<file path="src/rtl/button_link_tx.sv">
// Slave-side serializer: five synchronized button levels go out as start/payload/parity/stop frames
// on one idle-high wire. Define BUTTON_LINK_TWO_STOP_EN for an 11-bit frame with a second stop bit.
module button_link_tx #(
    parameter int CLKS_PER_BIT   = 868,
    parameter int REFRESH_CYCLES = 2500000,
    parameter int GAP_BITS       = 1
) (
    input  logic       clk,
    input  logic       reset,
    input  logic       enable,
    input  logic [4:0] btn_in,
    output logic       tx_out,
    output logic       busy,
    output logic [1:0] seq,
    output logic [7:0] frame_count
);
`ifdef BUTTON_LINK_TWO_STOP_EN
    localparam int FRAME_BITS = 11;
`else
    localparam int FRAME_BITS = 10;
`endif
    localparam int GAP_CYCLES = GAP_BITS * CLKS_PER_BIT;
    localparam int CYC_W      = $clog2(CLKS_PER_BIT);
    localparam int GAP_W      = $clog2(GAP_CYCLES);
    localparam int REF_W      = $clog2(REFRESH_CYCLES);

    typedef enum logic [1:0] {IDLE, SHIFT, GAP} state_t;
    state_t state_reg, state_next;

    logic [4:0]            btn_meta_reg, btn_sync_reg, last_sent_reg;
    logic [FRAME_BITS-1:0] shift_reg;
    logic [CYC_W-1:0]      cycle_cnt_reg;
    logic [3:0]            bit_cnt_reg;
    logic [GAP_W-1:0]      gap_cnt_reg;
    logic [REF_W-1:0]      refresh_cnt_reg;
    logic [1:0]            seq_reg;
    logic [7:0]            frame_count_reg;
    logic                  tx_out_reg, busy_reg;
    logic                  tx_out_next, busy_next;

    logic                  refresh_due, trigger, bit_done, last_bit, gap_done;
    logic [1:0]            seq_inc;
    logic [FRAME_BITS-1:0] frame_load;

    assign refresh_due = (refresh_cnt_reg == REF_W'(REFRESH_CYCLES - 1));
    assign trigger     = (state_reg == IDLE) && enable &&
                         ((btn_sync_reg != last_sent_reg) || refresh_due);
    assign bit_done    = (cycle_cnt_reg == CYC_W'(CLKS_PER_BIT - 1));
    assign last_bit    = (bit_cnt_reg == 4'(FRAME_BITS - 1));
    assign gap_done    = (gap_cnt_reg == GAP_W'(GAP_CYCLES - 1));
    assign seq_inc     = seq_reg + 2'd1;
    // Shifted out LSB first: start, buttons, seq, even parity, then one or two stop bits.
    assign frame_load  = {{(FRAME_BITS - 9){1'b1}}, ^{seq_inc, btn_sync_reg},
                          seq_inc, btn_sync_reg, 1'b0};

    always_ff @(posedge clk) begin
        if (reset) state_reg <= IDLE;
        else       state_reg <= state_next;
    end

    always_comb begin
        state_next = state_reg;
        case (state_reg)
            IDLE:    if (trigger) state_next = SHIFT;
            SHIFT:   if (bit_done && last_bit) state_next = GAP;
            GAP:     if (gap_done) state_next = IDLE;
            default: state_next = IDLE;
        endcase
    end

    // Outputs are computed for the coming cycle so tx_out and busy leave flops directly.
    always_comb begin
        tx_out_next = 1'b1;
        busy_next   = (state_next != IDLE);
        if (state_next == SHIFT) begin
            if (state_reg == IDLE) tx_out_next = 1'b0;
            else if (bit_done)     tx_out_next = shift_reg[1];
            else                   tx_out_next = shift_reg[0];
        end
    end

    always_ff @(posedge clk) begin
        if (reset) begin
            btn_meta_reg    <= '0;
            btn_sync_reg    <= '0;
            last_sent_reg   <= '0;
            shift_reg       <= '1;
            cycle_cnt_reg   <= '0;
            bit_cnt_reg     <= '0;
            gap_cnt_reg     <= '0;
            refresh_cnt_reg <= '0;
            seq_reg         <= '0;
            frame_count_reg <= '0;
            tx_out_reg      <= 1'b1;
            busy_reg        <= 1'b0;
        end else begin
            btn_meta_reg <= btn_in;
            btn_sync_reg <= btn_meta_reg;
            tx_out_reg   <= tx_out_next;
            busy_reg     <= busy_next;

            if (trigger || !enable)  refresh_cnt_reg <= '0;
            else if (!refresh_due)   refresh_cnt_reg <= refresh_cnt_reg + REF_W'(1);

            gap_cnt_reg <= (state_reg == GAP) ? gap_cnt_reg + GAP_W'(1) : '0;

            case (state_reg)
                IDLE: begin
                    cycle_cnt_reg <= '0;
                    bit_cnt_reg   <= '0;
                    if (trigger) begin
                        shift_reg       <= frame_load;
                        last_sent_reg   <= btn_sync_reg;
                        seq_reg         <= seq_inc;
                        frame_count_reg <= frame_count_reg + 8'd1;
                    end
                end
                SHIFT: begin
                    if (bit_done) begin
                        cycle_cnt_reg <= '0;
                        shift_reg     <= {1'b1, shift_reg[FRAME_BITS-1:1]};
                        bit_cnt_reg   <= bit_cnt_reg + 4'd1;
                    end else begin
                        cycle_cnt_reg <= cycle_cnt_reg + CYC_W'(1);
                    end
                end
                default: begin
                    cycle_cnt_reg <= '0;
                    bit_cnt_reg   <= '0;
                end
            endcase
        end
    end

    assign tx_out      = tx_out_reg;
    assign busy        = busy_reg;
    assign seq         = seq_reg;
    assign frame_count = frame_count_reg;

endmodule
</file>
<file path="config.mk">
export PLATFORM = asap7
export DESIGN_NAME = button_link_tx
export DESIGN_NICKNAME = d
export VERILOG_FILES = /design/src/rtl/button_link_tx.sv
export SDC_FILE = /design/constraint.sdc
export NUM_CORES = 1
export LEC_CHECK = 0
export BUFFER_PORTS_ARGS = -buffer_cell BUFx2_ASAP7_75t_R
export CORE_MARGIN = 1.2
export CORE_UTILIZATION = 25
export CORNER = TC
export CTS_CLUSTER_DIAMETER = 5
export CTS_CLUSTER_SIZE = 30
export DETAILED_ROUTE_END_ITERATION = 8
export GPL_TIMING_DRIVEN = 0
export PLACE_DENSITY_LB_ADDON = 0.08
export SETUP_SLACK_MARGIN = 20.0
export SKIP_LAST_GASP = 1
export SLEW_MARGIN = 40
export SYNTH_ARGS = -nofsm -noshare
export SYNTH_HDL_FRONTEND = slang
export SYNTH_SLANG_ARGS = --single-unit
</file>
<file path="constraint.sdc">
# times in ps, capacitances in fF
create_clock -name clk -period 1090 [get_ports clk]
set_input_delay 0 -clock clk [delete_from_list [all_inputs] [get_ports clk]]
set_output_delay 0 -clock clk [all_outputs]
set_load 3 [all_outputs]
</file>
==> impl_metrics.tcl, run 1 <==
set metrics [dict create \
    largest_reg_flops 22 \
    worst_slack_ps 714 \
    gp_congestion 0.515 \
    postSynth.asyncResetShare_pct 0 \
    synth_area_leader_cell "DFFHQNx1" \
    drive_gt1_share_pct 35.0 \
    coreArea_um2 208 \
    status "complete, no violations" \
    cts_sinks 84 \
    final-setup-viol-count 0 \
    fin_skew_ps 5.23 \
    grt-ovfl-total 0 \
    maxCapViolCount 0 \
    setup_tns_ps 0 \
    synth.most_common_cell "DFFHQNx1" \
    yosys-top-cells-area "DFFHQNx1 (46%), AND3x1 (5.7%), NAND2x1 (5.2%)" \
    port_buffers 19 \
    yosysWarnings 1 \
    drcViolationCount 0 \
    rsz0062_at_grt "no" \
    final_util_pct 29.9 \
    rows 53 \
    crit_type "reg -> reg" \
    leakage_uw 0.0548 \
    dp_hpwl_um 665 \
    grt_pass1_wl_um 1540 \
    crit_arrival_ps 429 \
    postCtsSetupRepairBufs 0 \
    crit_required_ps 1142 \
    synth_flop_cell "DFFHQNx1" \
    synth_top_area_share_pct 45.9 \
    period_minus_slack_ps 376 \
    cts_tree "done" \
    reg2reg_setup_slack_ps 714 \
    dr.pass1.iters 4 \
    hold_viol_final 0 \
    powerDensity_nw_per_um2 3630 \
    path_clk_slew_ps 30 \
    syn_area_um2 53.4 \
    clock_latency_ps 67 \
    yosys_register_bits 84 \
    yosys-top-cells-count "DFFHQNx1 (84), AND3x1 (35), INVx1 (32), NAND2x1 (32), NOR2x1 (25)" \
    vias 3382 \
    grt_max_degree 15 \
    dpl_worst_slack_ps 712 \
    vias_per_cell 6.10 \
    cts_buffers 9 \
    grt_pass1_vias 3235 \
    ioPinCount 20 \
    clockBufferDepth 2 \
    min_path_type "in -> reg" \
    fp.dieArea_um2 290 \
    root_buffer "BUFx4" \
    maxSlewHeadroom_pct 75.5 \
    cts_resized 0 \
    first_iter_violations 84 \
    grt_util_all_layers_pct 4.26 \
    slew_viol_final 0 \
    ant_nets 0 \
    die_x_um 17.0 \
    hold_buffers 25 \
    diodes 0 \
    timing.fmax_mhz 2660 \
    wl_um 967 \
    start_util_pct 25.7 \
    syn_nets 396 \
    syn2layout_area_growth_pct 16.4 \
    htree_levels 3 \
    wl_per_cell_um 1.75 \
    synth-seq-area-share_pct 45.9 \
    peakVddDrop_uv 671 \
    whs_ps 8.31 \
    yosys.cell_types.count 27 \
    multi_input_area_um2 26.3 \
    start_kind "flip-flop" \
    syn_avg_cell_area_um2 0.138 \
    nets 451 \
    fillCellCount 956 \
    period_share_pct 34.5 \
    worst_pin_slew_ps 78.3 \
    register_area_um2 24.5 \
    syn_inst 388 \
    end_kind "flip-flop" \
    path_max_fanout 10 \
    die_h_um 17.0 \
]
-- cells by family (layout without fill, tap and decap cells) --
logic type	Yosys count	after routing	share of synthesized area, %
buffers and inverters	48	108	4.83
and+or+nand+nor	174	174	29.7
xor gates and xnor gates	24	24	7.23
DFF	84	84	45.9
AOI/OAI and AO/OA	58	58	12.4
-- metrics by stage --
step,cell area (um2),cells,total power (uW)
CTS,62.2,554,228
floorplan,53.4,388,145
global route,62.2,554,233
finish,62.2,554,226
detailed placement,57.9,513,152
global placement,57.9,513,152
-- critical path, cell delays in order (launching register included) --
cell,delay (ps)
DFFHQNx1,70
OR5x1,70
INVx1,24
AND4x1,32
BUFx3,27
OAI21x1,31
BUFx2,51
OR3x1,39
AOI21x1,12
-- cells in the final DEF (no fill, tap or decap), drive strengths merged, types with 15 or more instances in the layout --
cell type and n:
AND2 22, AND3 35, BUF 74, DFFHQN 84
INV 34, NAND2 32, NOR2 25, OAI21 17
OR2 15, OR3 20
-- path summary, 6_finish.rpt --
path / start / to / depth (start not counted)
max: refresh_cnt_reg[2] / frame_count[6] / 8
min: reset / shift_reg[3] / 4
max reg2reg: refresh_cnt_reg[2] / frame_count[6] / 8
min reg2reg: btn_meta_reg[1] / btn_sync_reg[1] / 1
-- final cells by class --
cell class                      count  area share, %
Buffer                             16           1.90
Clock buffer                       14           3.66
Clock inverter                      2          0.305
Inverter                           32           2.25
Multi-Input combinational cell    256           42.4
Sequential cell                    84           39.4
Tap cell                          106           4.97
Timing Repair Buffer               44           5.16
-- report_power, final --
group,internal [uW],switching (uW)
clock,42.6,34.2
sequential,101,5.44
combinational,21.3,21.1
total,165,60.7
-- routing by layer --
metal	global-route usage, %	up-vias	wire, um
M7	0	-	0
M2	9.78	1843	457
M1	-	1425	-
M6	0	0	0
M3	8.01	91	445
M4	1.24	21	37
M5	1.84	2	26
Power figures use the tool's default switching activity.
==> run 2: changes to the inputs <==
--- a/config.mk
+++ b/config.mk
@@ -5,6 +5,7 @@
 export SDC_FILE = /design/constraint.sdc
 export NUM_CORES = 1
 export LEC_CHECK = 0
+export ABC_AREA = 1
 export BUFFER_PORTS_ARGS = -buffer_cell BUFx2_ASAP7_75t_R
 export CORE_MARGIN = 1.2
 export CORE_UTILIZATION = 25
==> constraint.sdc (replaced) <==
# times in ps, capacitances in fF
create_clock -name clk -period 388 [get_ports clk]
set_input_delay 0 -clock clk [delete_from_list [all_inputs] [get_ports clk]]
set_output_delay 0 -clock clk [all_outputs]
set_load 3 [all_outputs]
==> run 2 against run 1 <==
  * Synthesized area is 17% higher
  * Die area increased by 15%
  * Critical endpoint is now refresh_cnt_reg[8]
  * Global-route usage decreased by 0.27 points
  * Clock power up 110%
  * Count of clock-buffer cells in the layout decreased by 4
  * Clock skew decreased by 0.69 ps
  * Register-to-register slack lost 680 ps
==> impl_metrics.tcl, run 2 <==
set metrics [dict create \
    hold_viol_final 0 \
    crit_required_ps 443 \
    dp_hpwl_um 777 \
    clock_latency_ps 67 \
    synth_area_leader_cell "DFFHQNx1" \
    timing.fmax_mhz 2860 \
    maxCapViolCount 0 \
    port_buffers 18 \
    setup_tns_ps 0 \
    yosysWarnings 1 \
    yosys-top-cells-count "NAND2x1 (86), DFFHQNx1 (84), INVx1 (65), NOR2x1 (58), AND3x1 (39)" \
    status "complete, no violations" \
    period_share_pct 90.3 \
    largest_reg_flops 22 \
    period_minus_slack_ps 350 \
    synth_top_area_share_pct 39.0 \
    powerDensity_nw_per_um2 8560 \
    path_max_fanout 10 \
    register_area_um2 24.5 \
    cts_tree "done" \
    layout.cells.most_common "NAND2x1" \
    clock_power_share_pct 26.6 \
    nets 558 \
    yosys_register_bits 84 \
    root_buffer "BUFx4" \
    slew_viol_final 0 \
    die_h_um 18.2 \
    ant_nets 0 \
    fp.dieArea_um2 333 \
    switching_power_uw 199 \
    synth-seq-area-share_pct 39.0 \
    maxSlewHeadroom_pct 67.3 \
    start_kind "flip-flop" \
    dpl_worst_slack_ps 35.5 \
    ioPinCount 20 \
    drive_gt1_share_pct 25.0 \
    final-setup-viol-count 0 \
    grt_util_all_layers_pct 3.99 \
    gp_congestion 0.508 \
    fin_skew_ps 4.54 \
    placed_area_um2 67.5 \
    hold_buffers 25 \
    pwr-share-comb_pct 24.2 \
    layout_common_cells "NAND2x1 (86), DFFHQNx1 (84), INVx1 (65)" \
    diodes 0 \
    vias 3801 \
    wl_um 1050 \
    cp_common_cell "NOR2x2" \
    instances_no_fill 671 \
    coreArea_um2 247 \
    seqPwrFrac_pct 49.2 \
    worst_pin_slew_ps 105 \
    grt_pass1_vias 3768 \
    p_int_uw 408 \
    drcViolationCount 0 \
    syn_avg_cell_area_um2 0.127 \
    worst_slack_ps 37.8 \
    grt_max_degree 16 \
    crit_path_top_delay_cell "DFFHQNx1" \
    syn_inst 496 \
    design_area_um2 71.0 \
    grt_pass1_wl_um 1750 \
    start_util_pct 25.4 \
    first_iter_violations 40 \
    placedCellCount 630 \
    synth_flop_cell "DFFHQNx1" \
    die_x_um 18.2 \
    crit_type "reg -> reg" \
    min_path_type "in -> reg" \
    p_sw_share_pct 32.8 \
    leakage_uw 0.0595 \
    wl_per_cell_um 1.57 \
    crit_arrival_ps 405 \
    cts_sinks 84 \
    cts_buffers 9 \
    cpPeakStageDelay_ps 76 \
    clockBufferDepth 2 \
    cts_resized 0 \
    yosys-top-cells-area "DFFHQNx1 (39%), NAND2x1 (12%), NOR2x1 (8.1%)" \
    fillCellCount 1174 \
    end_kind "flip-flop" \
    grt-ovfl-total 0 \
    postSynth.asyncResetShare_pct 0 \
    path_clk_slew_ps 31 \
    dr.pass1.iters 3 \
    syn_area_um2 62.8 \
    rsz0062_at_grt "no" \
    postCtsSetupRepairBufs 0 \
    multi_input_area_um2 34.4 \
    htree_levels 3 \
    crit_chain "NOR2x2, NAND2x2, NOR2x1, NAND3x2, AOI21x1, NOR2x2, BUFx6f, AND3x4" \
    syn2layout_area_growth_pct 13.1 \
    vias_per_cell 5.66 \
    yosys.cell_types.count 29 \
    synth.most_common_cell "NAND2x1" \
    rows 58 \
    syn_nets 504 \
    peakVddDrop_uv 1800 \
]
[run 2: cell count changes after synthesis, moves of 13 or more]
cell     before  now
INVx1        32   65
OA211x2      13    0
AOI21x1       1   23
NAND2x1      32   86
NOR2x1       25   58
OR3x1        20    7
OR2x2        15    1
[run 2: critical path, delay by kind of cell, from the launching register on]
family,cells,cell delay (ps)
simple gates,6,177
buf+inv,1,33
flops,1,76
compound gates,1,44
[run 2: kinds of logic after synthesis]
group                     count (synthesis)  share of synthesized area [%]
DFF                                      84                           39.0
AOI/OAI and AO/OA                        61                           10.5
and+or+nand+nor                         250                           38.1
buffers and inverters                    77                           6.16
xor gates and xnor gates                 24                           6.13
[run 2: through the flow]
step	hold slack (ps)	util [%]	total power (uW)
5_1_grt	9.51	28.7	632
6_report	10.1	28.7	607
4_1_cts	8.09	28.7	617
3_5_place_dp	24.1	27.3	455
3_3_place_gp	23.9	27.3	455
2_1_floorplan	7.04	-	434
[run 2: per-layer routing]
layer / up-vias / global-route usage (%) / wire (um)
M2: 2040 / 9.12 / 490
M3: 68 / 7.70 / 501
M4: 20 / 1.42 / 40
M7: - / 0 / 0
M5: 0 / 1.20 / 23
M6: 0 / 0 / 0
M1: 1673 / - / -
[run 2: area by class of cell]
class,count,area share [%]
inverter,66,4.09
clock inverter,6,0.801
buffer,11,1.36
timing repair buffer,43,4.42
sequential,84,34.5
tap,116,4.77
multi-input combinational,335,48.5
clock buffer,10,1.58
[run 2: path summary, 6_finish.rpt]
kind                       from                 end  slack [ps]  cells past startpoint
max          refresh_cnt_reg[0]  refresh_cnt_reg[8]          38                      8
min reg2reg     btn_meta_reg[2]     btn_sync_reg[2]          48                      1
min                       reset      frame_count[1]          10                      6
max reg2reg  refresh_cnt_reg[0]  refresh_cnt_reg[8]          38                      8
[run 2: power groups by stage]
| stage | clock (uW) | sequential (uW) | combinational (uW) |
|---|---|---|---|
| final | 162 | 299 | 147 |
| after floorplan | 0 | 309 | 125 |
| after detailed placement | 0 | 310 | 145 |
| after global placement | 0 | 310 | 145 |
| after global routing | 175 | 300 | 157 |
| after CTS | 168 | 299 | 150 |
==> run 3: changes to the inputs <==
--- a/config.mk
+++ b/config.mk
@@ -7,7 +7,7 @@
 export LEC_CHECK = 0
 export ABC_AREA = 1
 export BUFFER_PORTS_ARGS = -buffer_cell BUFx2_ASAP7_75t_R
-export CORE_MARGIN = 1.2
+export CORE_MARGIN = 0.75
 export CORE_UTILIZATION = 25
 export CORNER = TC
 export CTS_CLUSTER_DIAMETER = 5
==> constraint.sdc (replaced) <==
# times in ps, capacitances in fF
create_clock -name clk -period 435 [get_ports clk]
set_input_delay 0 -clock clk [delete_from_list [all_inputs] [get_ports clk]]
set_output_delay 0 -clock clk [all_outputs]
set_load 3 [all_outputs]
==> run 3 against run 2 <==
  * Wire length up 1.2%
  * Total power down 4.2%
  * Via count up 0.63%
  * Die area down 9.6%
  * Setup slack better by 53 ps
  * Non-clock buffer count unchanged
  * First-iteration DRC count up 23%
  * Critical path depth unchanged
  * Critical path type unchanged
==> impl_metrics.tcl, run 3 (synthesized netlist as in run 2, its figures left out) <==
set metrics [dict create \
    status "complete, no violations" \
    worst_r2r_endpoint "refresh_cnt_reg[13]" \
    syn2layout_area_growth_pct 14.1 \
    drcViolationCount 0 \
    vias 3825 \
    cts_tree "done" \
    multi_input_area_um2 34.4 \
    hold_depth 5 \
    rows 58 \
    htree_levels 3 \
    grt-ovfl-total 0 \
    nets 558 \
    maxCapViolCount 0 \
    crit_arrival_ps 398 \
    critPathBufInv 1 \
    vias_per_cell 5.70 \
    gp_congestion 0.507 \
    wl_m4_um 37 \
    p_sw_share_pct 30.0 \
    reg2regPathDepth 8 \
    layout_common_cells "NAND2x1 (86), DFFHQNx1 (84), INVx1 (65)" \
    ioPinCount 20 \
    switching_power_uw 174 \
    grt_max_degree 15 \
    largest_reg_flops 22 \
    wl_um 1070 \
    grt_util_all_layers_pct 4.60 \
    port_buffers 18 \
    cp_common_cell "NOR2x2" \
    period_share_pct 79.2 \
    crit_required_ps 488 \
    clock_power_share_pct 31.7 \
    powerDensity_nw_per_um2 8120 \
    ant_nets 0 \
    dr.pass1.iters 3 \
    cpPeakStageDelay_ps 75 \
    crit_type "reg -> reg" \
    final-setup-viol-count 0 \
    hold_start "enable" \
    dr_wl_m3_um 504 \
    start_kind "flip-flop" \
    fin_skew_ps 4.59 \
    peakVddDrop_uv 2200 \
    min_path_type "in -> reg" \
    layout.cells.most_common "NAND2x1" \
    clockBufferDepth 2 \
    die_x_um 17.3 \
    hold_viol_final 0 \
    wl_per_cell_um 1.59 \
    register_area_um2 24.5 \
    crit_chain "NOR2x2, NAND2x2, NOR2x1, NAND3x2, AOI21x1, NOR2x2, BUFx6f, AND3x4" \
    die_h_um 17.3 \
    pwr-share-comb_pct 22.5 \
    dp_hpwl_um 788 \
    seqPwrFrac_pct 45.8 \
    cts_buffers 9 \
    final_util_pct 28.9 \
    cp_top_family "simple AND/OR/NAND/NOR gates" \
    min_to "refresh_cnt_reg[4]" \
    leakage_uw 0.0606 \
    rsz0062_at_grt "no" \
    clock_latency_ps 66 \
    maxSlewHeadroom_pct 67.5 \
    path_max_fanout 10 \
    end_kind "flip-flop" \
    path_clk_slew_ps 28 \
    cts_sinks 84 \
    crit_path_top_delay_cell "DFFHQNx1" \
    root_buffer "BUFx4" \
    timing.fmax_mhz 2900 \
    grt_pass1_wl_um 1780 \
    fp.dieArea_um2 301 \
    start_util_pct 25.3 \
    setup_tns_ps 0 \
    diodes 0 \
    first_iter_violations 49 \
    fillCellCount 1133 \
    postCtsSetupRepairBufs 0 \
    worst_pin_slew_ps 104 \
    drive_gt1_share_pct 25.0 \
    period_minus_slack_ps 345 \
    p_int_uw 407 \
    grt_pass1_vias 3808 \
    reg2reg_setup_slack_ps 90 \
    wl_m2_um 501 \
    coreArea_um2 248 \
    r2r-start "refresh_cnt_reg[0]" \
    slew_viol_final 0 \
]
[run 3: cell count changes in the layout (fill, tap and decap cells not counted), sizes merged]
| cell | before | now |
|---|---|---|
| INV | 72 | 68 |
| BUF | 64 | 68 |
[run 3: repair_timing]
item	in CTS	in global routing
endpoints found under the hold margin	35	0
hold buffers	25	0
resized for setup	0	0
[run 3: metrics by stage]
| stage | area (um2) | total power [uW] | worst slack, ps | instances | hold WS [ps] |
|---|---|---|---|---|---|
| floorplan | 62.8 | 387 | 126 | 496 | 7.04 |
| global placement | 67.5 | 406 | 83.1 | 630 | 23.9 |
| detailed placement | 67.5 | 406 | 84.7 | 630 | 24.0 |
| CTS | 71.6 | 590 | 84.0 | 671 | 9.98 |
| global route | 71.6 | 604 | 71.4 | 671 | 11.2 |
| finish | 71.6 | 582 | 90.4 | 671 | 12.2 |
[run 3: power by group through the flow]
stage	Clock, uW	Combinational, uW	Sequential (uW)
after detailed placement	0	129	277
after global placement	0	129	277
after CTS	189	134	267
final	184	131	267
after global routing	197	140	268
after floorplan	0	111	275
[run 3: how the worst max path moves through the flow]
stage / slack [ps] / startpoint / cells past startpoint / to
after global placement: 83 / refresh_cnt_reg[0] / 8 / refresh_cnt_reg[10]
after floorplan: 126 / refresh_cnt_reg[0] / 8 / refresh_cnt_reg[17]
final: 90 / refresh_cnt_reg[0] / 8 / refresh_cnt_reg[13]
after detailed placement: 85 / refresh_cnt_reg[0] / 8 / refresh_cnt_reg[8]
after global routing: 71 / refresh_cnt_reg[10] / 8 / refresh_cnt_reg[13]
after CTS: 84 / refresh_cnt_reg[0] / 8 / refresh_cnt_reg[13]
[run 3: per-layer routing]
layer | part of all wire [%] | vias up | track usage [%]
M3 | 47 | 81 | 8.94
M7 | 0 | - | 0
M6 | 0 | 0 | 0
M1 | - | 1673 | -
M5 | 2.1 | 0 | 1.24
M4 | 3.5 | 23 | 1.50
M2 | 47 | 2048 | 10.8
[run 3: worst register-to-register path, stage delays in order (launching register included)]
cell and delay [ps]:
DFFHQNx1 75, NOR2x2 31, NAND2x2 24, NOR2x1 22, NAND3x2 28, AOI21x1 46
NOR2x2 43, BUFx6f 36, AND3x4 30
[run 3: cell type report]
class | count | share of cell area [%]
flip-flops and latches | 84 | 34.2
repair buffers | 43 | 4.38
well taps | 116 | 4.72
inverters | 66 | 4.05
plain buffers | 11 | 1.34
clock buffers | 14 | 2.99
clock inverters | 2 | 0.285
multi-input cells | 335 | 48.0
